`src/rtl/cu_pkg.sv`:
```
// Shared definitions for control_unit: FSM state encoding, instruction classes,
// opcodes, ALU operation codes and IR field positions.
package cu_pkg;

  typedef enum logic [3:0] {
    ST_IDLE, ST_T0, ST_T1, ST_T2, ST_T3, ST_T4, ST_T5, ST_T6, ST_HALT
  } state_t;

  typedef enum logic [2:0] {
    CLS_ALU, CLS_MULDIV, CLS_NOP, CLS_HALT, CLS_ILL
  } instr_cls_t;

  localparam logic [4:0] OP_ADD  = 5'b00001;
  localparam logic [4:0] OP_SUB  = 5'b00010;
  localparam logic [4:0] OP_AND  = 5'b00011;
  localparam logic [4:0] OP_OR   = 5'b00100;
  localparam logic [4:0] OP_SHR  = 5'b00101;
  localparam logic [4:0] OP_SHL  = 5'b00110;
  localparam logic [4:0] OP_ROR  = 5'b00111;
  localparam logic [4:0] OP_ROL  = 5'b01000;
  localparam logic [4:0] OP_MUL  = 5'b01111;
  localparam logic [4:0] OP_DIV  = 5'b10000;
  localparam logic [4:0] OP_NOP  = 5'b11001;
  localparam logic [4:0] OP_HALT = 5'b11010;

  localparam logic [4:0] ALU_ADD = 5'b00000;
  localparam logic [4:0] ALU_SUB = 5'b00001;
  localparam logic [4:0] ALU_AND = 5'b00010;
  localparam logic [4:0] ALU_OR  = 5'b00011;
  localparam logic [4:0] ALU_SHR = 5'b00100;
  localparam logic [4:0] ALU_SHL = 5'b00101;
  localparam logic [4:0] ALU_ROR = 5'b00110;
  localparam logic [4:0] ALU_ROL = 5'b00111;
  localparam logic [4:0] ALU_MUL = 5'b01110;
  localparam logic [4:0] ALU_DIV = 5'b01111;

  localparam int OP_MSB = 31;
  localparam int OP_LSB = 27;
  localparam int RA_LSB = 23;
  localparam int RB_LSB = 19;
  localparam int RC_LSB = 15;

  function automatic instr_cls_t classify(input logic [4:0] op, input bit muldiv_en);
    case (op)
      OP_ADD, OP_SUB, OP_AND, OP_OR,
      OP_SHR, OP_SHL, OP_ROR, OP_ROL: return CLS_ALU;
      OP_MUL, OP_DIV:                 return muldiv_en ? CLS_MULDIV : CLS_ILL;
      OP_NOP:                         return CLS_NOP;
      OP_HALT:                        return CLS_HALT;
      default:                        return CLS_ILL;
    endcase
  endfunction

  function automatic logic [4:0] alu_code(input logic [4:0] op);
    case (op)
      OP_ADD:  return ALU_ADD;
      OP_SUB:  return ALU_SUB;
      OP_AND:  return ALU_AND;
      OP_OR:   return ALU_OR;
      OP_SHR:  return ALU_SHR;
      OP_SHL:  return ALU_SHL;
      OP_ROR:  return ALU_ROR;
      OP_ROL:  return ALU_ROL;
      OP_MUL:  return ALU_MUL;
      OP_DIV:  return ALU_DIV;
      default: return 5'b00000;
    endcase
  endfunction

endpackage

```
`src/rtl/reg_select.sv`:
```
// One-hot general-register decoder: raises bit `field` of `sel` while `en` is high.
module reg_select #(
  parameter int NUM_REGS = 16
) (
  input  logic [3:0]          field,
  input  logic                en,
  output logic [NUM_REGS-1:0] sel
);

  always_comb begin
    sel = '0;
    for (int i = 0; i < NUM_REGS; i++) begin
      sel[i] = en && (int'(field) == i);
    end
  end

endmodule

```
`src/rtl/control_unit.sv`:
```
// Hardwired Moore control unit sequencing fetch (T0-T2) and execute (T3-T6) for the datapath.
// Build macro CU_MULDIV_EN enables mul/div decode and the T6 state.
//
// state   | meaning
// IDLE    | waiting for Run
// T0      | PC -> MAR, PC+1 -> ZLO
// T1      | memory read, ZLO -> PC on first cycle; holds until Mem_Ready
// T2      | MDR -> IR
// T3      | decode, Rb -> Y
// T4      | Rc on bus, ALU operate into Z
// T5      | ZLO -> Ra (ALU) or ZLO -> LO (mul/div)
// T6      | ZHI -> HI (mul/div only)
// HALT    | stopped until Clear
module control_unit
  import cu_pkg::*;
#(
  parameter int NUM_REGS = 16
) (
  input  logic                Clock,
  input  logic                Clear,
  input  logic                Run,
  input  logic                Mem_Ready,
  input  logic [31:0]         IR_Q,
  output logic                PC_Out,
  output logic                MDR_Out,
  output logic                ZLO_Out,
  output logic                ZHI_Out,
  output logic                PC_In,
  output logic                MDR_In,
  output logic                MAR_In,
  output logic                IR_In,
  output logic                Y_In,
  output logic                ZLO_In,
  output logic                ZHI_In,
  output logic                LO_In,
  output logic                HI_In,
  output logic                IncPC,
  output logic                Read,
  output logic [4:0]          CONTROL,
  output logic [NUM_REGS-1:0] R_In,
  output logic [NUM_REGS-1:0] R_Out,
  output logic                Running,
  output logic                Illegal_Op,
  output logic [31:0]         Instr_Count
);

`ifdef CU_MULDIV_EN
  localparam bit MULDIV_EN = 1'b1;
`else
  localparam bit MULDIV_EN = 1'b0;
`endif

  state_t     state, state_n;
  instr_cls_t cls, dec_cls;
  logic [4:0] op_q;
  logic [3:0] ra_q, rc_q, rin_sel, rout_sel;
  logic       rin_en, rout_en;
  logic       eoi, retire;
  logic       unused_ir;

  assign unused_ir = ^IR_Q[RC_LSB-1:0];
  assign dec_cls   = classify(IR_Q[OP_MSB:OP_LSB], MULDIV_EN);

  always_comb begin
    state_n = state;
    eoi     = 1'b0;
    retire  = 1'b0;
    case (state)
      ST_IDLE: if (Run) state_n = ST_T0;
      ST_T0:   state_n = ST_T1;
      ST_T1:   if (Mem_Ready) state_n = ST_T2;
      ST_T2:   state_n = ST_T3;
      ST_T3: begin
        case (cls)
          CLS_ALU, CLS_MULDIV: state_n = ST_T4;
          CLS_NOP:  begin eoi = 1'b1; retire = 1'b1; end
          CLS_HALT: state_n = ST_HALT;
          default:  eoi = 1'b1;
        endcase
      end
      ST_T4:   state_n = ST_T5;
      ST_T5: begin
        if (cls == CLS_MULDIV) state_n = ST_T6;
        else begin eoi = 1'b1; retire = 1'b1; end
      end
      ST_T6:   begin eoi = 1'b1; retire = 1'b1; end
      ST_HALT: state_n = ST_HALT;
      default: state_n = ST_IDLE;
    endcase
    if (eoi) state_n = Run ? ST_T0 : ST_IDLE;
  end

  // Strobes are registered from the next state so each one is clean for its whole state cycle.
  always_ff @(posedge Clock or posedge Clear) begin
    if (Clear) begin
      state       <= ST_IDLE;
      cls         <= CLS_NOP;
      op_q        <= '0;
      ra_q        <= '0;
      rc_q        <= '0;
      rin_sel     <= '0;
      rout_sel    <= '0;
      rin_en      <= 1'b0;
      rout_en     <= 1'b0;
      PC_Out      <= 1'b0;
      MDR_Out     <= 1'b0;
      ZLO_Out     <= 1'b0;
      PC_In       <= 1'b0;
      MDR_In      <= 1'b0;
      MAR_In      <= 1'b0;
      IR_In       <= 1'b0;
      Y_In        <= 1'b0;
      ZLO_In      <= 1'b0;
      IncPC       <= 1'b0;
      Read        <= 1'b0;
      CONTROL     <= '0;
      Running     <= 1'b0;
      Illegal_Op  <= 1'b0;
      Instr_Count <= '0;
`ifdef CU_MULDIV_EN
      ZHI_Out     <= 1'b0;
      ZHI_In      <= 1'b0;
      LO_In       <= 1'b0;
      HI_In       <= 1'b0;
`endif
    end else begin
      state   <= state_n;
      Running <= (state_n != ST_IDLE) && (state_n != ST_HALT);
      if (retire) Instr_Count <= Instr_Count + 32'd1;
      if (state == ST_T3 && cls == CLS_ILL) Illegal_Op <= 1'b1;
      if (state == ST_T2) begin
        cls  <= dec_cls;
        op_q <= IR_Q[OP_MSB:OP_LSB];
        ra_q <= IR_Q[RA_LSB +: 4];
        rc_q <= IR_Q[RC_LSB +: 4];
      end

      PC_Out  <= 1'b0;
      MDR_Out <= 1'b0;
      ZLO_Out <= 1'b0;
      PC_In   <= 1'b0;
      MDR_In  <= 1'b0;
      MAR_In  <= 1'b0;
      IR_In   <= 1'b0;
      Y_In    <= 1'b0;
      ZLO_In  <= 1'b0;
      IncPC   <= 1'b0;
      Read    <= 1'b0;
      CONTROL <= '0;
      rin_en  <= 1'b0;
      rout_en <= 1'b0;
`ifdef CU_MULDIV_EN
      ZHI_Out <= 1'b0;
      ZHI_In  <= 1'b0;
      LO_In   <= 1'b0;
      HI_In   <= 1'b0;
`endif

      case (state_n)
        ST_T0: begin
          PC_Out <= 1'b1;
          MAR_In <= 1'b1;
          IncPC  <= 1'b1;
          ZLO_In <= 1'b1;
        end
        ST_T1: begin
          ZLO_Out <= 1'b1;
          PC_In   <= (state != ST_T1);
          Read    <= 1'b1;
          MDR_In  <= 1'b1;
        end
        ST_T2: begin
          MDR_Out <= 1'b1;
          IR_In   <= 1'b1;
        end
        ST_T3: begin
          // The fields are latched on this same edge, so Rb comes straight from IR_Q.
          if (dec_cls == CLS_ALU || dec_cls == CLS_MULDIV) begin
            rout_sel <= IR_Q[RB_LSB +: 4];
            rout_en  <= 1'b1;
            Y_In     <= 1'b1;
          end
        end
        ST_T4: begin
          rout_sel <= rc_q;
          rout_en  <= 1'b1;
          ZLO_In   <= 1'b1;
          CONTROL  <= alu_code(op_q);
`ifdef CU_MULDIV_EN
          if (cls == CLS_MULDIV) ZHI_In <= 1'b1;
`endif
        end
        ST_T5: begin
          ZLO_Out <= 1'b1;
          if (cls == CLS_ALU) begin
            rin_sel <= ra_q;
            rin_en  <= 1'b1;
          end
`ifdef CU_MULDIV_EN
          if (cls == CLS_MULDIV) LO_In <= 1'b1;
`endif
        end
`ifdef CU_MULDIV_EN
        ST_T6: begin
          ZHI_Out <= 1'b1;
          HI_In   <= 1'b1;
        end
`endif
        default: ;
      endcase
    end
  end

`ifndef CU_MULDIV_EN
  assign ZHI_Out = 1'b0;
  assign ZHI_In  = 1'b0;
  assign LO_In   = 1'b0;
  assign HI_In   = 1'b0;
`endif

  reg_select #(.NUM_REGS(NUM_REGS)) u_rin_sel (
    .field (rin_sel),
    .en    (rin_en),
    .sel   (R_In)
  );

  reg_select #(.NUM_REGS(NUM_REGS)) u_rout_sel (
    .field (rout_sel),
    .en    (rout_en),
    .sel   (R_Out)
  );

endmodule

```
`config.mk`:
```
export PLATFORM = asap7
export DESIGN_NAME = control_unit
export DESIGN_NICKNAME = d
export VERILOG_FILES = /design/src/rtl/cu_pkg.sv /design/src/rtl/reg_select.sv /design/src/rtl/control_unit.sv
export SDC_FILE = /design/constraint.sdc
export NUM_CORES = 1
export LEC_CHECK = 0
export ABC_AREA = 1
export CORE_ASPECT_RATIO = 0.9
export CORE_MARGIN = 3
export CORE_UTILIZATION = 50
export CORNER = WC
export DETAILED_ROUTE_END_ITERATION = 10
export DONT_BUFFER_PORTS = 1
export PLACE_DENSITY = 0.68
export SLEW_MARGIN = 15
export SYNTH_ARGS = -nofsm -noshare
export SYNTH_HDL_FRONTEND = slang
export SYNTH_SLANG_ARGS = --single-unit
```
`constraint.sdc`:
```
# times in ps, capacitances in fF
create_clock -name Clock -period 660 [get_ports Clock]
set_clock_uncertainty 15 [all_clocks]
set_input_delay 99 -clock Clock [delete_from_list [all_inputs] [get_ports Clock]]
set_output_delay 99 -clock Clock [all_outputs]
set_load 0.5 [all_outputs]
```
==> After elaboration in Yosys (flattened, before gate mapping) <==
Memory sizes are Yosys's and may differ from the RTL's.
Cells that the tools add are included.
Widths: inputs -> output; s select.
{ "totals": {"latch_bits": 0, "mem_count": 2, "out_inout_bits": 86, "ramBits": 0, "romBits": 224, "register_bits": 76} }
{ "op_classes": {"n_reduce_logical": 48, "n_mux": 26, "magnitude_cmp": 0, "eq_ne": 52, "n_mul": 0, "add_sub_neg": 1, "n_shift": 0, "n_bitwise": 0, "div_mod_pow": 0} }
{ "memory_table": {"columns": ["memory", "depth", "word_bits", "read_ports", "rd_clocked_by_memory_dff", "wr", "line_no", "rtl"], "rows": [
  ["(no name shown)", 32, 4, 1, 0, 0, "cu_pkg.sv:55", "case (op)"],
  ["(no name shown)", 32, 3, 1, 0, 0, "cu_pkg.sv:44", "case (op)"]
]} }
{ "op_table": {"columns": ["cell", "count"], "rows": [
  ["$eq 4x4->1 const B", 17],
  ["$eq 4x3->1 const B", 15],
  ["$pmux 4 s9", 1],
  ["$logic_and 1x1->1", 34],
  ["$add 32x1->32 const B", 1],
  ["$eq 4x2->1 const B", 8],
  ["$mux 4", 5],
  ["$eq 4x1->1 const B", 4],
  ["$pmux 4 s2", 2],
  ["$mux 1", 14],
  ["$logic_not 4->1", 3],
  ["$eq 3x1->1 const B", 2],
  ["$eq 3x2->1 const B", 2],
  ["$logic_not 3->1", 2],
  ["$pmux 1 s3", 2],
  ["$reduce_or 2->1", 3],
  ["$mux 5", 1],
  ["$ne 4x2->1 const B", 1],
  ["$ne 4x4->1 const B", 1],
  ["$reduce_and 2->1", 2],
  ["$reduce_bool 4->1", 1],
  ["$eq 3x3->1 const B", 1],
  ["$reduce_or 3->1", 1],
  ["$ne 2x2->1 const B", 1],
  ["3 further kinds", 3]
]} }

==> Logic depth before layout (Yosys ltp) <==
Gate-level depths: netlist of the first run.
{ "depth": {"ltp_word": 8, "depth_mapped": 10} }

==> Hierarchy <==
A second synthesis of the first run with hierarchy kept.
{ "unflattened": {"hier_cells": 539, "area_unflattened_um2": 71.704} }
{ "by_module_without_submodules": {"columns": ["mod", "seq_area_each_um2", "cells_each", "area_each_um2", "n_inst"], "rows": [
  ["control_unit", 28.431, 483, 65.377, 1],
  ["reg_select", 0.000, 28, 3.164, 2]
]} }

==> Worst setup path after synthesis of the first run <==
Ideal clock, no wire load.
{ "synth_path": {"path_type": "reg-to-reg", "from": "register state[1]", "to": "register rout_sel[0]", "t_required_ps": 603.8, "path_stages_with_launch": 9, "setup_slack_ps": 205.6, "arrival_ps": 398.2, "period_less_slack_ps": 454.4, "path_buffers": 1, "path_cell_list": "DFFASRHQNx1 -> NAND2x2 -> INVx4 -> NAND2x2 -> NOR2x2 -> BUFx12f -> AOI21x1 -> NAND2x1 -> OAI21x1"} }
{ "synth_via": {"elab_chain_cells": 6, "word_cells_on_any_way": 22, "classes_between": "eq/ne: 11; mux: 8; reduce/logical: 3"} }
{ "synth_rtl": {"columns": ["element", "line_no", "rtl"], "rows": [
  ["start: declaration", "control_unit.sv:53", "state_t state, state_n;"],
  ["start signal: assignment", "control_unit.sv:127", "state <= state_n;"],
  ["$eq 4x4->1 (tied with other cells)", "control_unit.sv:68", "case (state)"],
  ["$pmux 4 s9 or $pmux 1 s3 (tied branches)", "control_unit.sv:68", null],
  ["$mux 4 *", "control_unit.sv:90", "if (eoi) state_n = Run ? ST_T0 : ST_IDLE;"],
  ["$eq 4x3->1", "control_unit.sv:159", "case (state_n)"],
  ["$ne 2x2->1 (no line) or $reduce_bool 2->1 (tied branches)", null, null],
  ["$reduce_and 2->1 (no line)", null, null],
  ["end signal: assignment", "control_unit.sv:179", "rout_sel <= IR_Q[RB_LSB +: 4];"],
  ["end signal: assignment", "control_unit.sv:185", "rout_sel <= rc_q;"],
  ["end: declaration", "control_unit.sv:56", "logic [3:0] ra_q, rc_q, rin_sel, rout_sel;"]
]} }
Mark *: on every way between the ends. The rest lies on a longest branch, timed or not.
A chain may end at the register's enable or synchronous reset.

==> Final worst setup path of the first run <==
{ "layout_path": {"from": "register state[1]", "to": "register Instr_Count[14]"} }
{ "layout_via": {"elab_chain_cells": 2, "word_cells_on_any_way": 4, "classes_between": "eq/ne: 3; mux: 1"} }
{ "layout_rtl": {"columns": ["element", "line_no", "rtl"], "rows": [
  ["$eq 4x3->1", "control_unit.sv:68", null],
  ["$pmux 1 s3 *", "control_unit.sv:68", null],
  ["end signal: assignment", "control_unit.sv:129", "if (retire) Instr_Count <= Instr_Count + 32'd1;"],
  ["end: declaration", "control_unit.sv:44", "output logic [31:0] Instr_Count"]
]} }
Marked as above.

==> run summary, run 1 <==
## Run status
• complete, no violations — run status

## Finish
• 9.43% — growth of design area from synthesis to finish
• 708 — total of fill cells in the finished design
• 34.6 um^2 — multi-input logic area
• 693 — Non-Filler Instances
• 644 — post-layout net count
• 15.3% — fraction of final layout cells sized beyond drive strength 1
• 0 — Diodes inserted
• 28.4 um^2 — Sequential Area

## Timing
• 8.39 ps — worst hold margin
• 0 — endpoints failing hold
• 1930 MHz — Peak Freq
• 518 ps — min Tclk post-route
• no — unrepaired setup endpoints after global routing
• 0 ps — Fin Setup TNS
• 0 — number of pins exceeding their max-slew limit in the final report
• 222 ps — slew of the pin with the lowest slew margin
• 30.7% — Slew Limit Headroom
• 78.5% — share of the clock period used by the worst path
• 0 — final-report setup violation count

## Route
• 0 — DRC Markers
• 105 — violation count after the first detailed-routing iteration
• 0 — final antenna-violating net count
• 6.29 — ratio of routed vias to standard cells
• 2.05 um — drt wl/cell
• 4357 — detailed-route via count
• 4 — total iterations of the first detailed-routing run
• 1420 um — wire length after detailed routing

## Clock tree
• 14 — Hold-fix buffers, CTS
• 0 — number of gates given a new drive strength after cts
• 3 — H-tree depth
• 75 — Clock Sink Count
• 94 ps — clock latency at the later pin of the worst-skew pair
• 0 — Setup Fix Bufs, Post-CTS
• done — clock tree from TritonCTS
• BUFx4 — cell at the root of the clock tree
• 35 ps — clock-pin transition on the worst setup and hold timing paths
• 2 — buffer depth of the longest clock path
• 9 — number of buffers inserted during clock tree synthesis

## Critical path
• 569 ps — Critical Path AT
• flop — type of element launching the critical path
• 8 — number of cells on the worst reg-to-reg path
• 710 ps — Required @ worst endpoint
• DFFASRHQNx1 — library cell contributing the largest single delay on the critical path
• 137 ps — crit-path max cell delay
• reg -> reg — CP Class
• flop — endpoint class of the critical path
• NAND2x2, INVx4, NAND2x2, NOR2x1, NOR2x2, NOR2x1, NAND2x1, XOR2x2 — critical-path cell list
• 12 — crit-path max FO

## Floorplan
• 40 — number of placement rows
• 18.4 um — Die Span X
• 134 um^2 — area of the core
• 17.2 um — height of the die
• 317 um^2 — Die ar.
• 122 — I/O Pins
• 52.1% — Initial Util

## Synthesis
• 36 — Synth cell types
• 527 — number of instances in the synthesized netlist
• DFFASRHQNx1 — top flip-flop cell by instance count after synthesis
• 40.8% — proportion of synthesized chip area in sequential cells
• 1 — Ys Warns
• 75 — post-synthesis register bit count
• 69.6 um^2 — post-synthesis instance area
• 0.132 um^2 — per-instance average area after synthesis
• 100% — async set or reset register ratio after synthesis

## Pwr
• 2.35 mV — largest voltage drop on the vdd net
• 667 nW — Pleak
• 4890 mW/mm^2 — total power divided by cell area

## GRT
• 2200 um — first-pass GRT wire length
• 5.42% — overall global routing resource usage
• 50 — maximum number of pins on one net before global-route repair
• 4016 — number of global-route vias before repair
• 0 — GRT Residual Overflow

## Hold path
• in -> async — worst min path class

## Flow run
• 0 — number of maximum-capacitance violations

## Placement
• 0.560 — global placer's final weighted congestion
• 0 — quantity of I/O buffers inserted on ports
• 663 — post-placement cell count
• 1160 um — estimated wirelength of the detail-placed design

## registers in the layout (all words and copies together), names as in the netlist, 3 cells and up
name,count
CONTROL,4
Instr_Count,32
cls,3
op_q,5
ra_q,4
rc_q,4
rin_sel,4
rout_sel,4
state,4
## worst paths after layout
kind,slack [ps],from,to
max,142,state[1],Instr_Count[14]
min,8,Clear,rc_q[0]
max reg2reg,142,state[1],Instr_Count[14]
min reg2reg,67,ra_q[1],rin_sel[1]
max in group asynchronous,458,Clear,Instr_Count[25]
min in group Clock,9,IR_Q[27],cls[2]
## area by class of cell
cell class                      instances  area share, %
Clock buffer                           14           2.16
Tap cell                               80           3.06
Sequential cell                        75           37.3
Tie cell                               80           4.59
Timing Repair Buffer                   16           1.55
Inverter                               95           5.69
Clock inverter                          2          0.249
Multi-Input combinational cell        331           45.4
## per-stage QoR
step / worst slack, ps / instance area [um^2] / power [mW] / util (%)
after floorplan: 87.6 / 73.0 / 0.296 / -
after global placement: 154 / 73.3 / 0.299 / 54.9
after detailed placement: 146 / 73.3 / 0.302 / 54.9
after CTS: 142 / 76.2 / 0.375 / 57.0
after global routing: 117 / 76.2 / 0.390 / 57.0
final: 142 / 76.2 / 0.372 / 57.0
## synthesized netlist by cell type, types with 4 or more instances
cell | number | area, um^2
XOR2x2 | 20 | 3.21
AND2x2 | 5 | 0.437
INVx1 | 88 | 3.85
NAND3x1 | 8 | 1.28
DFFASRHQNx1 | 75 | 28.4
NAND2x1 | 59 | 5.16
INVx2 | 5 | 0.292
OR3x1 | 4 | 0.350
NOR2x2 | 7 | 1.02
NOR2x1 | 78 | 6.82
OAI21x1 | 19 | 2.22
NAND2x2 | 12 | 1.75
AND3x1 | 57 | 4.99
BUFx2 | 17 | 1.24
OA21x2 | 5 | 0.510
AOI21x1 | 11 | 1.28
XOR2x1 | 4 | 0.700
AO21x1 | 22 | 1.92
NOR3x1 | 8 | 1.28
## critical path, delay by kind of cell (launching register included)
family | cells | cell delay (ps)
flops | 1 | 137
xor+xnor | 1 | 37
buf+inv | 1 | 22
simple gates | 6 | 273
## per-layer routing
layer | vias to the layer above | wire length (um) | global-route usage, %
M3 | 220 | 602 | 9.35
M5 | 0 | 83 | 2.24
M2 | 2381 | 575 | 12.1
M1 | 1695 | - | -
M6 | 0 | 0 | 0
M7 | - | 0 | 0
M4 | 61 | 159 | 3.17
## logic make-up after synthesis
family                 synth area share (%)
AO/OA/AOI/OAI                          9.45
XOR/XNOR                               5.61
buffers and inverters                  9.38
flip-flops                             40.8
other                                 0.126
AND/OR/NAND/NOR                        34.6
## layout by cell type, fill, tap and decap left out, types with 8 or more instances in the layout
| cell type | instances |
|---|---|
| INVx1 | 87 |
| NOR2x1 | 78 |
| DFFASRHQNx1 | 75 |
| TIEHIx1 | 75 |
| NAND2x1 | 59 |
| AND3x1 | 57 |
| AO21x1 | 22 |
| XOR2x2 | 20 |
| OAI21x1 | 19 |
| BUFx2 | 17 |
| NAND2x2 | 12 |
| AOI21x1 | 11 |
| BUFx4 | 9 |
| NAND3x1 | 8 |
| NOR3x1 | 8 |
## power by group
part / switching [mW] / total [mW] / internal, mW
Clock: 0.0359 / 0.0726 / 0.0367
Sequential: 0.0304 / 0.147 / 0.116
Combinational: 0.0945 / 0.153 / 0.0578
Total: 0.161 / 0.372 / 0.211
(Power assumes the default switching activity.)
==> inputs of run 2 (changes only) <==
--- a/config.mk
+++ b/config.mk
@@ -5,14 +5,14 @@
 export SDC_FILE = /design/constraint.sdc
 export NUM_CORES = 1
 export LEC_CHECK = 0
-export ABC_AREA = 1
+export ABC_AREA = 0
 export CORE_ASPECT_RATIO = 0.9
 export CORE_MARGIN = 3
 export CORE_UTILIZATION = 50
 export CORNER = WC
 export DETAILED_ROUTE_END_ITERATION = 10
 export DONT_BUFFER_PORTS = 1
-export PLACE_DENSITY = 0.68
+export PLACE_DENSITY = 0.7
 export SLEW_MARGIN = 15
 export SYNTH_ARGS = -nofsm -noshare
 export SYNTH_HDL_FRONTEND = slang
==> constraint.sdc (replaced) <==
# times in ps, capacitances in fF
create_clock -name Clock -period 426 [get_ports Clock]
set_clock_uncertainty 15 [all_clocks]
set_input_delay 63.9 -clock Clock [delete_from_list [all_inputs] [get_ports Clock]]
set_output_delay 63.9 -clock Clock [all_outputs]
set_load 0.5 [all_outputs]
==> run 2 against run 1 <==
Wire length is 8.5% higher. Sequential share of layout area is 1.3 points lower. Non-clock buffer count grew 113. Critical endpoint is now Instr_Count[16]. Cell area increased by 3.6%. Die area decreased by 5.7%. Maximum frequency grew 11%. Utilization up 8.0 points. Register-to-register slack worse by 180 ps. First-iteration DRC count is 11% higher. Worst setup slack worse by 180 ps. The flow now finishes with violations (negative setup slack). Highest routed layer unchanged. Synthesized cell count fell by 12%.
==> run summary, run 2 <==
## Flow run
• 0 — number of maximum-capacitance violations, unchanged

## Timing
• 23 — final-report setup violation count, was 0
• 194 ps — slew of the pin with the lowest slew margin, was 222 ps
• 109% — share of the clock period used by the worst path, was 78.5%
• 7.37 ps — worst hold margin, was 8.39 ps
• -38.6 ps — final worst setup slack, was 142 ps
• 0 — number of pins exceeding their max-slew limit in the final report, unchanged
• 2150 MHz — Peak Freq, was 1930 MHz
• 0 — endpoints failing hold, unchanged
• 39.3% — Slew Limit Headroom, was 30.7%
• yes — unrepaired setup endpoints after global routing, was no
• -486 ps — Fin Setup TNS, was 0 ps
• 465 ps — min Tclk post-route, was 518 ps

## Finish
• BUFx2 — most common cell after layout, fill and taps aside, was INVx1
• Instr_Count — Top reg by flops, unchanged
• 680 — post-layout net count, was 644
• 0 — Diodes inserted, unchanged
• 32 — max FFs per register, unchanged
• 36.7% — fraction of final layout cells sized beyond drive strength 1, was 15.3%
• 24.0% — growth of design area from synthesis to finish, was 9.43%
• BUFx2 (104), INVx1 (80), DFFASRHQNx1 (75), TIEHIx1 (75), AND3x1 (30) — commonest cells after routing, fill and taps aside, was INVx1 (87), NOR2x1 (78), DFFASRHQNx1 (75), TIEHIx1 (75), NAND2x1 (59)
• 65.0% — utilization after layout, was 57.0%
• Instr_Count (32), op_q (5) — largest registers ranked by flip-flop count, unchanged

## Clock tree
• BUFx4 — cell at the root of the clock tree, unchanged
• 94 ps — clock latency at the later pin of the worst-skew pair, about the same
• 3 — H-tree depth, unchanged
• 37 ps — clock-pin transition on the worst setup and hold timing paths, was 35 ps
• 9 — number of buffers inserted during clock tree synthesis, unchanged
• done — clock tree from TritonCTS, unchanged
• 75 — Clock Sink Count, unchanged
• 2 — buffer depth of the longest clock path, unchanged

## Critical path
• flop — type of element launching the critical path, unchanged
• reg -> reg — CP Class, unchanged
• Instr_Count[16] — Critical R2R Capture, was Instr_Count[14]
• OR5x1 — library cell contributing the largest single delay on the critical path, was DFFASRHQNx1
• Instr_Count[6] — Worst R2R Start, was state[1]
• simple AND/OR/NAND/NOR gates — family with the most delay on the worst path, unchanged
• 98 ps — crit-path max cell delay, was 137 ps
• 5 — number of cells on the worst reg-to-reg path, was 8
• 6 — crit-path max FO, was 12
• 1 — Worst Path Buf+Inv, unchanged
• flop — endpoint class of the critical path, unchanged
• Instr_Count[6] — crit path from, was state[1]
• 514 ps — Critical Path AT, was 569 ps
• OR4x2, OR5x1, BUFx6f, OR4x1, XNOR2x2 — critical-path cell list, was NAND2x2, INVx4, NAND2x2, NOR2x1, NOR2x2, NOR2x1, NAND2x1, XOR2x2
• 475 ps — Required @ worst endpoint, was 710 ps
• -39 ps — R2R setup slack, was 142 ps

## Synthesis
• INVx1 — most common cell in the netlist, unchanged
• INVx1 (86), DFFASRHQNx1 (75), AND3x1 (33) — most common library cells after synthesis, was INVx1 (88), NOR2x1 (78), DFFASRHQNx1 (75)
• 0.138 um^2 — per-instance average area after synthesis, was 0.132 um^2
• DFFASRHQNx1 (45%), XNOR2x2 (6.3%), INVx1 (5.9%) — dominant cells by area after synthesis, was DFFASRHQNx1 (41%), NOR2x1 (9.8%), NAND2x1 (7.4%)
• 63.6 um^2 — post-synthesis instance area, was 69.6 um^2
• DFFASRHQNx1 — largest area contributor in the netlist, unchanged
• 100% — async set or reset register ratio after synthesis, unchanged
• 44.7% — proportion of synthesized chip area in sequential cells, was 40.8%
• DFFASRHQNx1 — top flip-flop cell by instance count after synthesis, unchanged
• 1 — Ys Warns, unchanged
• 44.7% — portion of synthesized cell area occupied by the leading cell type, was 40.8%
• 38 — Synth cell types, was 36
• 75 — post-synthesis register bit count, unchanged
• 462 — number of instances in the synthesized netlist, was 527

## Floorplan
• 121 um^2 — area of the core, was 134 um^2
• 52.4% — Initial Util, was 52.1%
• 16.7 um — height of the die, was 17.2 um
• 299 um^2 — Die ar., was 317 um^2
• 122 — I/O Pins, unchanged
• 17.9 um — Die Span X, was 18.4 um
• 38 — number of placement rows, was 40

## Pwr
• 8290 mW/mm^2 — total power divided by cell area, was 4890 mW/mm^2
• 814 nW — Pleak, was 667 nW
• 3.13 mV — largest voltage drop on the vdd net, was 2.35 mV
• 0.654 mW — Tot Pwr, was 0.372 mW

## Hold path
• 3 — instance count along the most critical hold path
• cls[0] — worst hold endpoint
• IR_Q[31] — hold path start
• in -> reg — worst min path class, was in -> async

## Route
• 6.61 — ratio of routed vias to standard cells, was 6.29
• 117 — violation count after the first detailed-routing iteration, was 105
• 0 — final antenna-violating net count, unchanged
• 4 — total iterations of the first detailed-routing run, unchanged
• 4794 — detailed-route via count, was 4357
• 2.12 um — drt wl/cell, was 2.05 um
• 1540 um — wire length after detailed routing, was 1420 um
• 0 — DRC Markers, unchanged

## Placement
• 0 — quantity of I/O buffers inserted on ports, unchanged
• 0.551 — global placer's final weighted congestion, was 0.560
• 1170 um — estimated wirelength of the detail-placed design, was 1160 um

## GRT
• 4396 — number of global-route vias before repair, was 4016
• 6.07% — overall global routing resource usage, was 5.42%
• 0 — GRT Residual Overflow, unchanged
• 29 — maximum number of pins on one net before global-route repair, was 50
• 2340 um — first-pass GRT wire length, was 2200 um

## Run status
• negative setup slack — violations in the final reports
• complete, but fails checks — run status, was complete, no violations

run 2: cell types whose count changed in the layout (fill, tap and decap cells not counted), moves of 14 or more:
| cell | before | now |
|---|---|---|
| BUFx2 | 17 | 104 |
| XNOR2x2 | 0 | 25 |
| BUFx3 | 1 | 18 |
| OR3x1 | 4 | 18 |
| NAND2x1 | 59 | 27 |
| NOR2x1 | 78 | 20 |
| OR4x1 | 1 | 17 |
| AND3x1 | 57 | 30 |
| XOR2x2 | 20 | 5 |
| OAI21x1 | 19 | 1 |
| OA21x2 | 5 | 23 |
run 2: how the worst max path moves through the flow:
stage                                  to  slack (ps)  cells past startpoint
final                     Instr_Count[16]         -39                      5
after CTS                 Instr_Count[20]         -37                      5
after global routing      Instr_Count[16]         -46                      5
after global placement    Instr_Count[18]         -27                      5
after floorplan           Instr_Count[25]         -46                      6
after detailed placement  Instr_Count[20]         -33                      5
run 2: cell families (layout without fill, tap and decap cells):
kind of cell | count (synthesis) | after routing | share of synthesized area [%]
AOI/OAI and AO/OA | 50 | 50 | 8.85
DFF | 75 | 75 | 44.7
adders and majority gates | 1 | 1 | 0.206
buffers and inverters | 123 | 232 | 10.4
other | 2 | 80 | 0.138
and+or+nand+nor | 174 | 174 | 26.2
xor gates and xnor gates | 37 | 37 | 9.49
run 2: per-layer routing:
layer	up-vias	part of all wire, %	wire [um]	GRT usage [%]
M1	1804	-	-	-
M4	96	12	182	3.39
M3	317	49	758	12.2
M6	0	0	0	0
M7	-	0	0	0
M5	0	6.4	99	2.37
M2	2577	32	499	11.8
run 2: layout make-up:
cell class	count	area, um^2
Clock buffer	13	1.65
Sequential cell	75	28.4
Fill cell	640	42.4
Inverter	87	3.92
Multi-Input combinational cell	262	28.8
Timing Repair Buffer	129	10.1
Tie cell	80	3.50
Clock inverter	3	0.219
Tap cell	76	2.22
run 2: through the flow:
stage / worst slack [ps] / area (um^2) / cells
global route: -45.6 / 78.9 / 725
global placement: -27.4 / 71.7 / 644
floorplan: -45.6 / 67.3 / 540
CTS: -37.3 / 77.6 / 713
detailed placement: -32.8 / 71.7 / 644
finish: -38.6 / 78.9 / 725
run 2: power by group:
group / total [mW] / internal [mW] / switching [mW]
Sequential: 0.229 / 0.188 / 0.0405
Combinational: 0.312 / 0.164 / 0.147
Clock: 0.113 / 0.0581 / 0.0551
Total: 0.654 / 0.411 / 0.243
run 2: repair_timing:
item	CTS	global route
gates resized for setup	2	20
setup buffers	15	8
cloned	0	1
pin swaps	13	13
endpoints found under the hold margin	61	2
setup endpoints to repair	42	61
hold buffers	38	3
run 2: worst register-to-register path, stage delays in order (launching register included):
cell and delay, ps:
DFFASRHQNx1 98, OR4x2 79, OR5x1 98, BUFx6f 43, OR4x1 60, XNOR2x2 45
==> inputs of run 3 (changes only) <==
--- a/config.mk
+++ b/config.mk
@@ -12,6 +12,7 @@
 export CORNER = WC
 export DETAILED_ROUTE_END_ITERATION = 10
 export DONT_BUFFER_PORTS = 1
+export MAX_ROUTING_LAYER = M5
 export PLACE_DENSITY = 0.7
 export SLEW_MARGIN = 15
 export SYNTH_ARGS = -nofsm -noshare
==> run 3 against run 2 <==
Sequential share of layout area about the same. Hold slack worse by 1.1 ps. Wire length up 2.3%. The run still ends with negative setup slack unresolved. Cell area about the same.
==> run summary, run 3 (same netlist as run 2, synthesis figures left out) <==
## Run status
• complete, but fails checks — run status, unchanged
• negative setup slack — violations in the final reports, unchanged

## Critical path
• reg -> reg — CP Class, unchanged
• flop — endpoint class of the critical path, unchanged
• simple AND/OR/NAND/NOR gates — family with the most delay on the worst path, unchanged
• 475 ps — Required @ worst endpoint, about the same
• flop — type of element launching the critical path, unchanged
• OR4x2, OR5x1, BUFx6f, OR4x1, XNOR2x2 — critical-path cell list, unchanged
• 1 — Worst Path Buf+Inv, unchanged
• 6 — crit-path max FO, unchanged
• OR5x1 — library cell contributing the largest single delay on the critical path, unchanged
• 517 ps — Critical Path AT, was 514 ps
• 99 ps — crit-path max cell delay, was 98 ps

## Finish
• 23.9% — growth of design area from synthesis to finish, was 24.0%
• 728 — Non-Filler Instances, was 725
• Instr_Count (32), op_q (5) — largest registers ranked by flip-flop count, unchanged
• 0 — Diodes inserted, unchanged
• 37.1% — fraction of final layout cells sized beyond drive strength 1, was 36.7%
• Instr_Count — Top reg by flops, unchanged
• 683 — post-layout net count, was 680
• 32 — max FFs per register, unchanged
• BUFx2 (114), INVx1 (79), DFFASRHQNx1 (75), TIEHIx1 (75), AND3x1 (30) — commonest cells after routing, fill and taps aside, was BUFx2 (104), INVx1 (80), DFFASRHQNx1 (75), TIEHIx1 (75), AND3x1 (30)
• 65.0% — utilization after layout, about the same
• BUFx2 — most common cell after layout, fill and taps aside, unchanged

## Placement
• 0 — quantity of I/O buffers inserted on ports, unchanged
• 0.599 — global placer's final weighted congestion, was 0.551
• 1180 um — estimated wirelength of the detail-placed design, was 1170 um
• -31.8 ps — Setup Slack @ Placement, was -32.8 ps
• 644 — post-placement cell count, unchanged

## GRT
• 2420 um — first-pass GRT wire length, was 2340 um
• 0 — GRT Residual Overflow, unchanged
• 8.15% — overall global routing resource usage, was 6.07%
• 4519 — number of global-route vias before repair, was 4396
• 29 — maximum number of pins on one net before global-route repair, unchanged

## Clock tree
• 3 — H-tree depth, unchanged
• 37 ps — clock-pin transition on the worst setup and hold timing paths, about the same
• 95 ps — clock latency at the later pin of the worst-skew pair, was 94 ps
• done — clock tree from TritonCTS, unchanged
• 9 — number of buffers inserted during clock tree synthesis, unchanged
• 75 — Clock Sink Count, unchanged
• BUFx4 — cell at the root of the clock tree, unchanged
• 2 — buffer depth of the longest clock path, unchanged

## Floorplan
• 38 — number of placement rows, unchanged
• 121 um^2 — area of the core, unchanged
• 16.7 um — height of the die, unchanged
• 17.9 um — Die Span X, unchanged
• 299 um^2 — Die ar., unchanged
• 52.4% — Initial Util, unchanged
• 122 — I/O Pins, unchanged

## Route
• 6.59 — ratio of routed vias to standard cells, was 6.61
• 2.16 um — drt wl/cell, was 2.12 um
• 3 — total iterations of the first detailed-routing run, was 4
• 1580 um — wire length after detailed routing, was 1540 um
• 0 — final antenna-violating net count, unchanged
• 4798 — detailed-route via count, was 4794
• 127 — violation count after the first detailed-routing iteration, was 117
• 0 — DRC Markers, unchanged

## Timing
• 2140 MHz — Peak Freq, was 2150 MHz
• 21 — final-report setup violation count, was 23
• 177 ps — slew of the pin with the lowest slew margin, was 194 ps
• 0 — endpoints failing hold, unchanged
• 44.8% — Slew Limit Headroom, was 39.3%
• yes — unrepaired setup endpoints after global routing, unchanged
• -41.5 ps — final worst setup slack, was -38.6 ps
• 467 ps — min Tclk post-route, was 465 ps
• 0 — number of pins exceeding their max-slew limit in the final report, unchanged
• 110% — share of the clock period used by the worst path, was 109%

## Flow run
• 0 — number of maximum-capacitance violations, unchanged

## Pwr
• 0.649 mW — Tot Pwr, was 0.654 mW
• 3.05 mV — largest voltage drop on the vdd net, was 3.13 mV
• 8230 mW/mm^2 — total power divided by cell area, was 8290 mW/mm^2
• 810 nW — Pleak, was 814 nW

## Hold path
• in -> reg — worst min path class, unchanged

-- run 3: cell types whose count changed in the layout (fill, tap and decap cells not counted) --
| cell | previous run | this run |
|---|---|---|
| BUFx2 | 104 | 114 |
| INVx3 | 4 | 2 |
| BUFx8 | 3 | 1 |
| BUFx3 | 18 | 16 |
| INVx1 | 80 | 79 |
| BUFx6f | 6 | 5 |
| INVx2 | 6 | 7 |
-- run 3: repair_timing --
action | in CTS | in global routing
gates resized for setup | 4 | 16
setup endpoints to repair | 43 | 62
setup buffers | 16 | 14
hold endpoints to repair | 61 | 0
pin swaps | 15 | 22
hold buffers | 38 | 0
-- run 3: stage by stage --
stage / hold WS [ps] / setup TNS (ps) / area [um^2]
CTS: 2.16 / -392 / 77.5
global route: 1.47 / -745 / 78.8
global placement: 61.6 / -306 / 71.7
finish: 6.31 / -501 / 78.8
detailed placement: 61.2 / -376 / 71.7
floorplan: 59.2 / -642 / 67.3
-- run 3: final cells by class --
type,count,area (um^2)
clock inverter,1,0.0729
tap,76,2.22
multi-input combinational,262,28.8
clock buffer,15,1.59
sequential,75,28.4
inverter,87,3.94
timing repair buffer,132,10.3
tie,80,3.50
fill,658,42.5
-- run 3: worst reg2reg max path, stage delays in order, from the launching register on --
cell and delay [ps]:
DFFASRHQNx1 97, OR4x2 81, OR5x1 99, BUFx6f 42, OR4x1 61, XNOR2x2 45
-- run 3: power breakdown --
group          internal, mW  leakage, nW  total, mW  switching, mW
clock                0.0513         27.2      0.105         0.0534
sequential            0.188          161      0.230         0.0411
combinational         0.165          621      0.314          0.149
total                 0.404          810      0.649          0.244
-- run 3: worst paths after layout --
| kind | startpoint | end | slack [ps] | cells past startpoint |
|---|---|---|---|---|
| setup / recovery | Instr_Count[7] | Instr_Count[20] | -41 | 5 |
| hold / removal | IR_Q[31] | cls[2] | 6 | 3 |
| setup reg to reg | Instr_Count[7] | Instr_Count[20] | -41 | 5 |
| hold reg to reg | rc_q[0] | rout_sel[0] | 90 | 1 |
| max in group asynchronous | Clear | ra_q[0] | 224 | 5 |
| min in group asynchronous | Clear | rout_sel[3] | 26 | 4 |
-- run 3: per-layer routing --
layer / global-route usage, % / wire length, um / vias up
M7: - / 0 / -
M6: - / 0 / 0
M5: 2.22 / 98 / 0
M4: 3.10 / 172 / 98
M3: 13.0 / 781 / 283
M2: 12.1 / 521 / 2606
M1: - / - / 1811
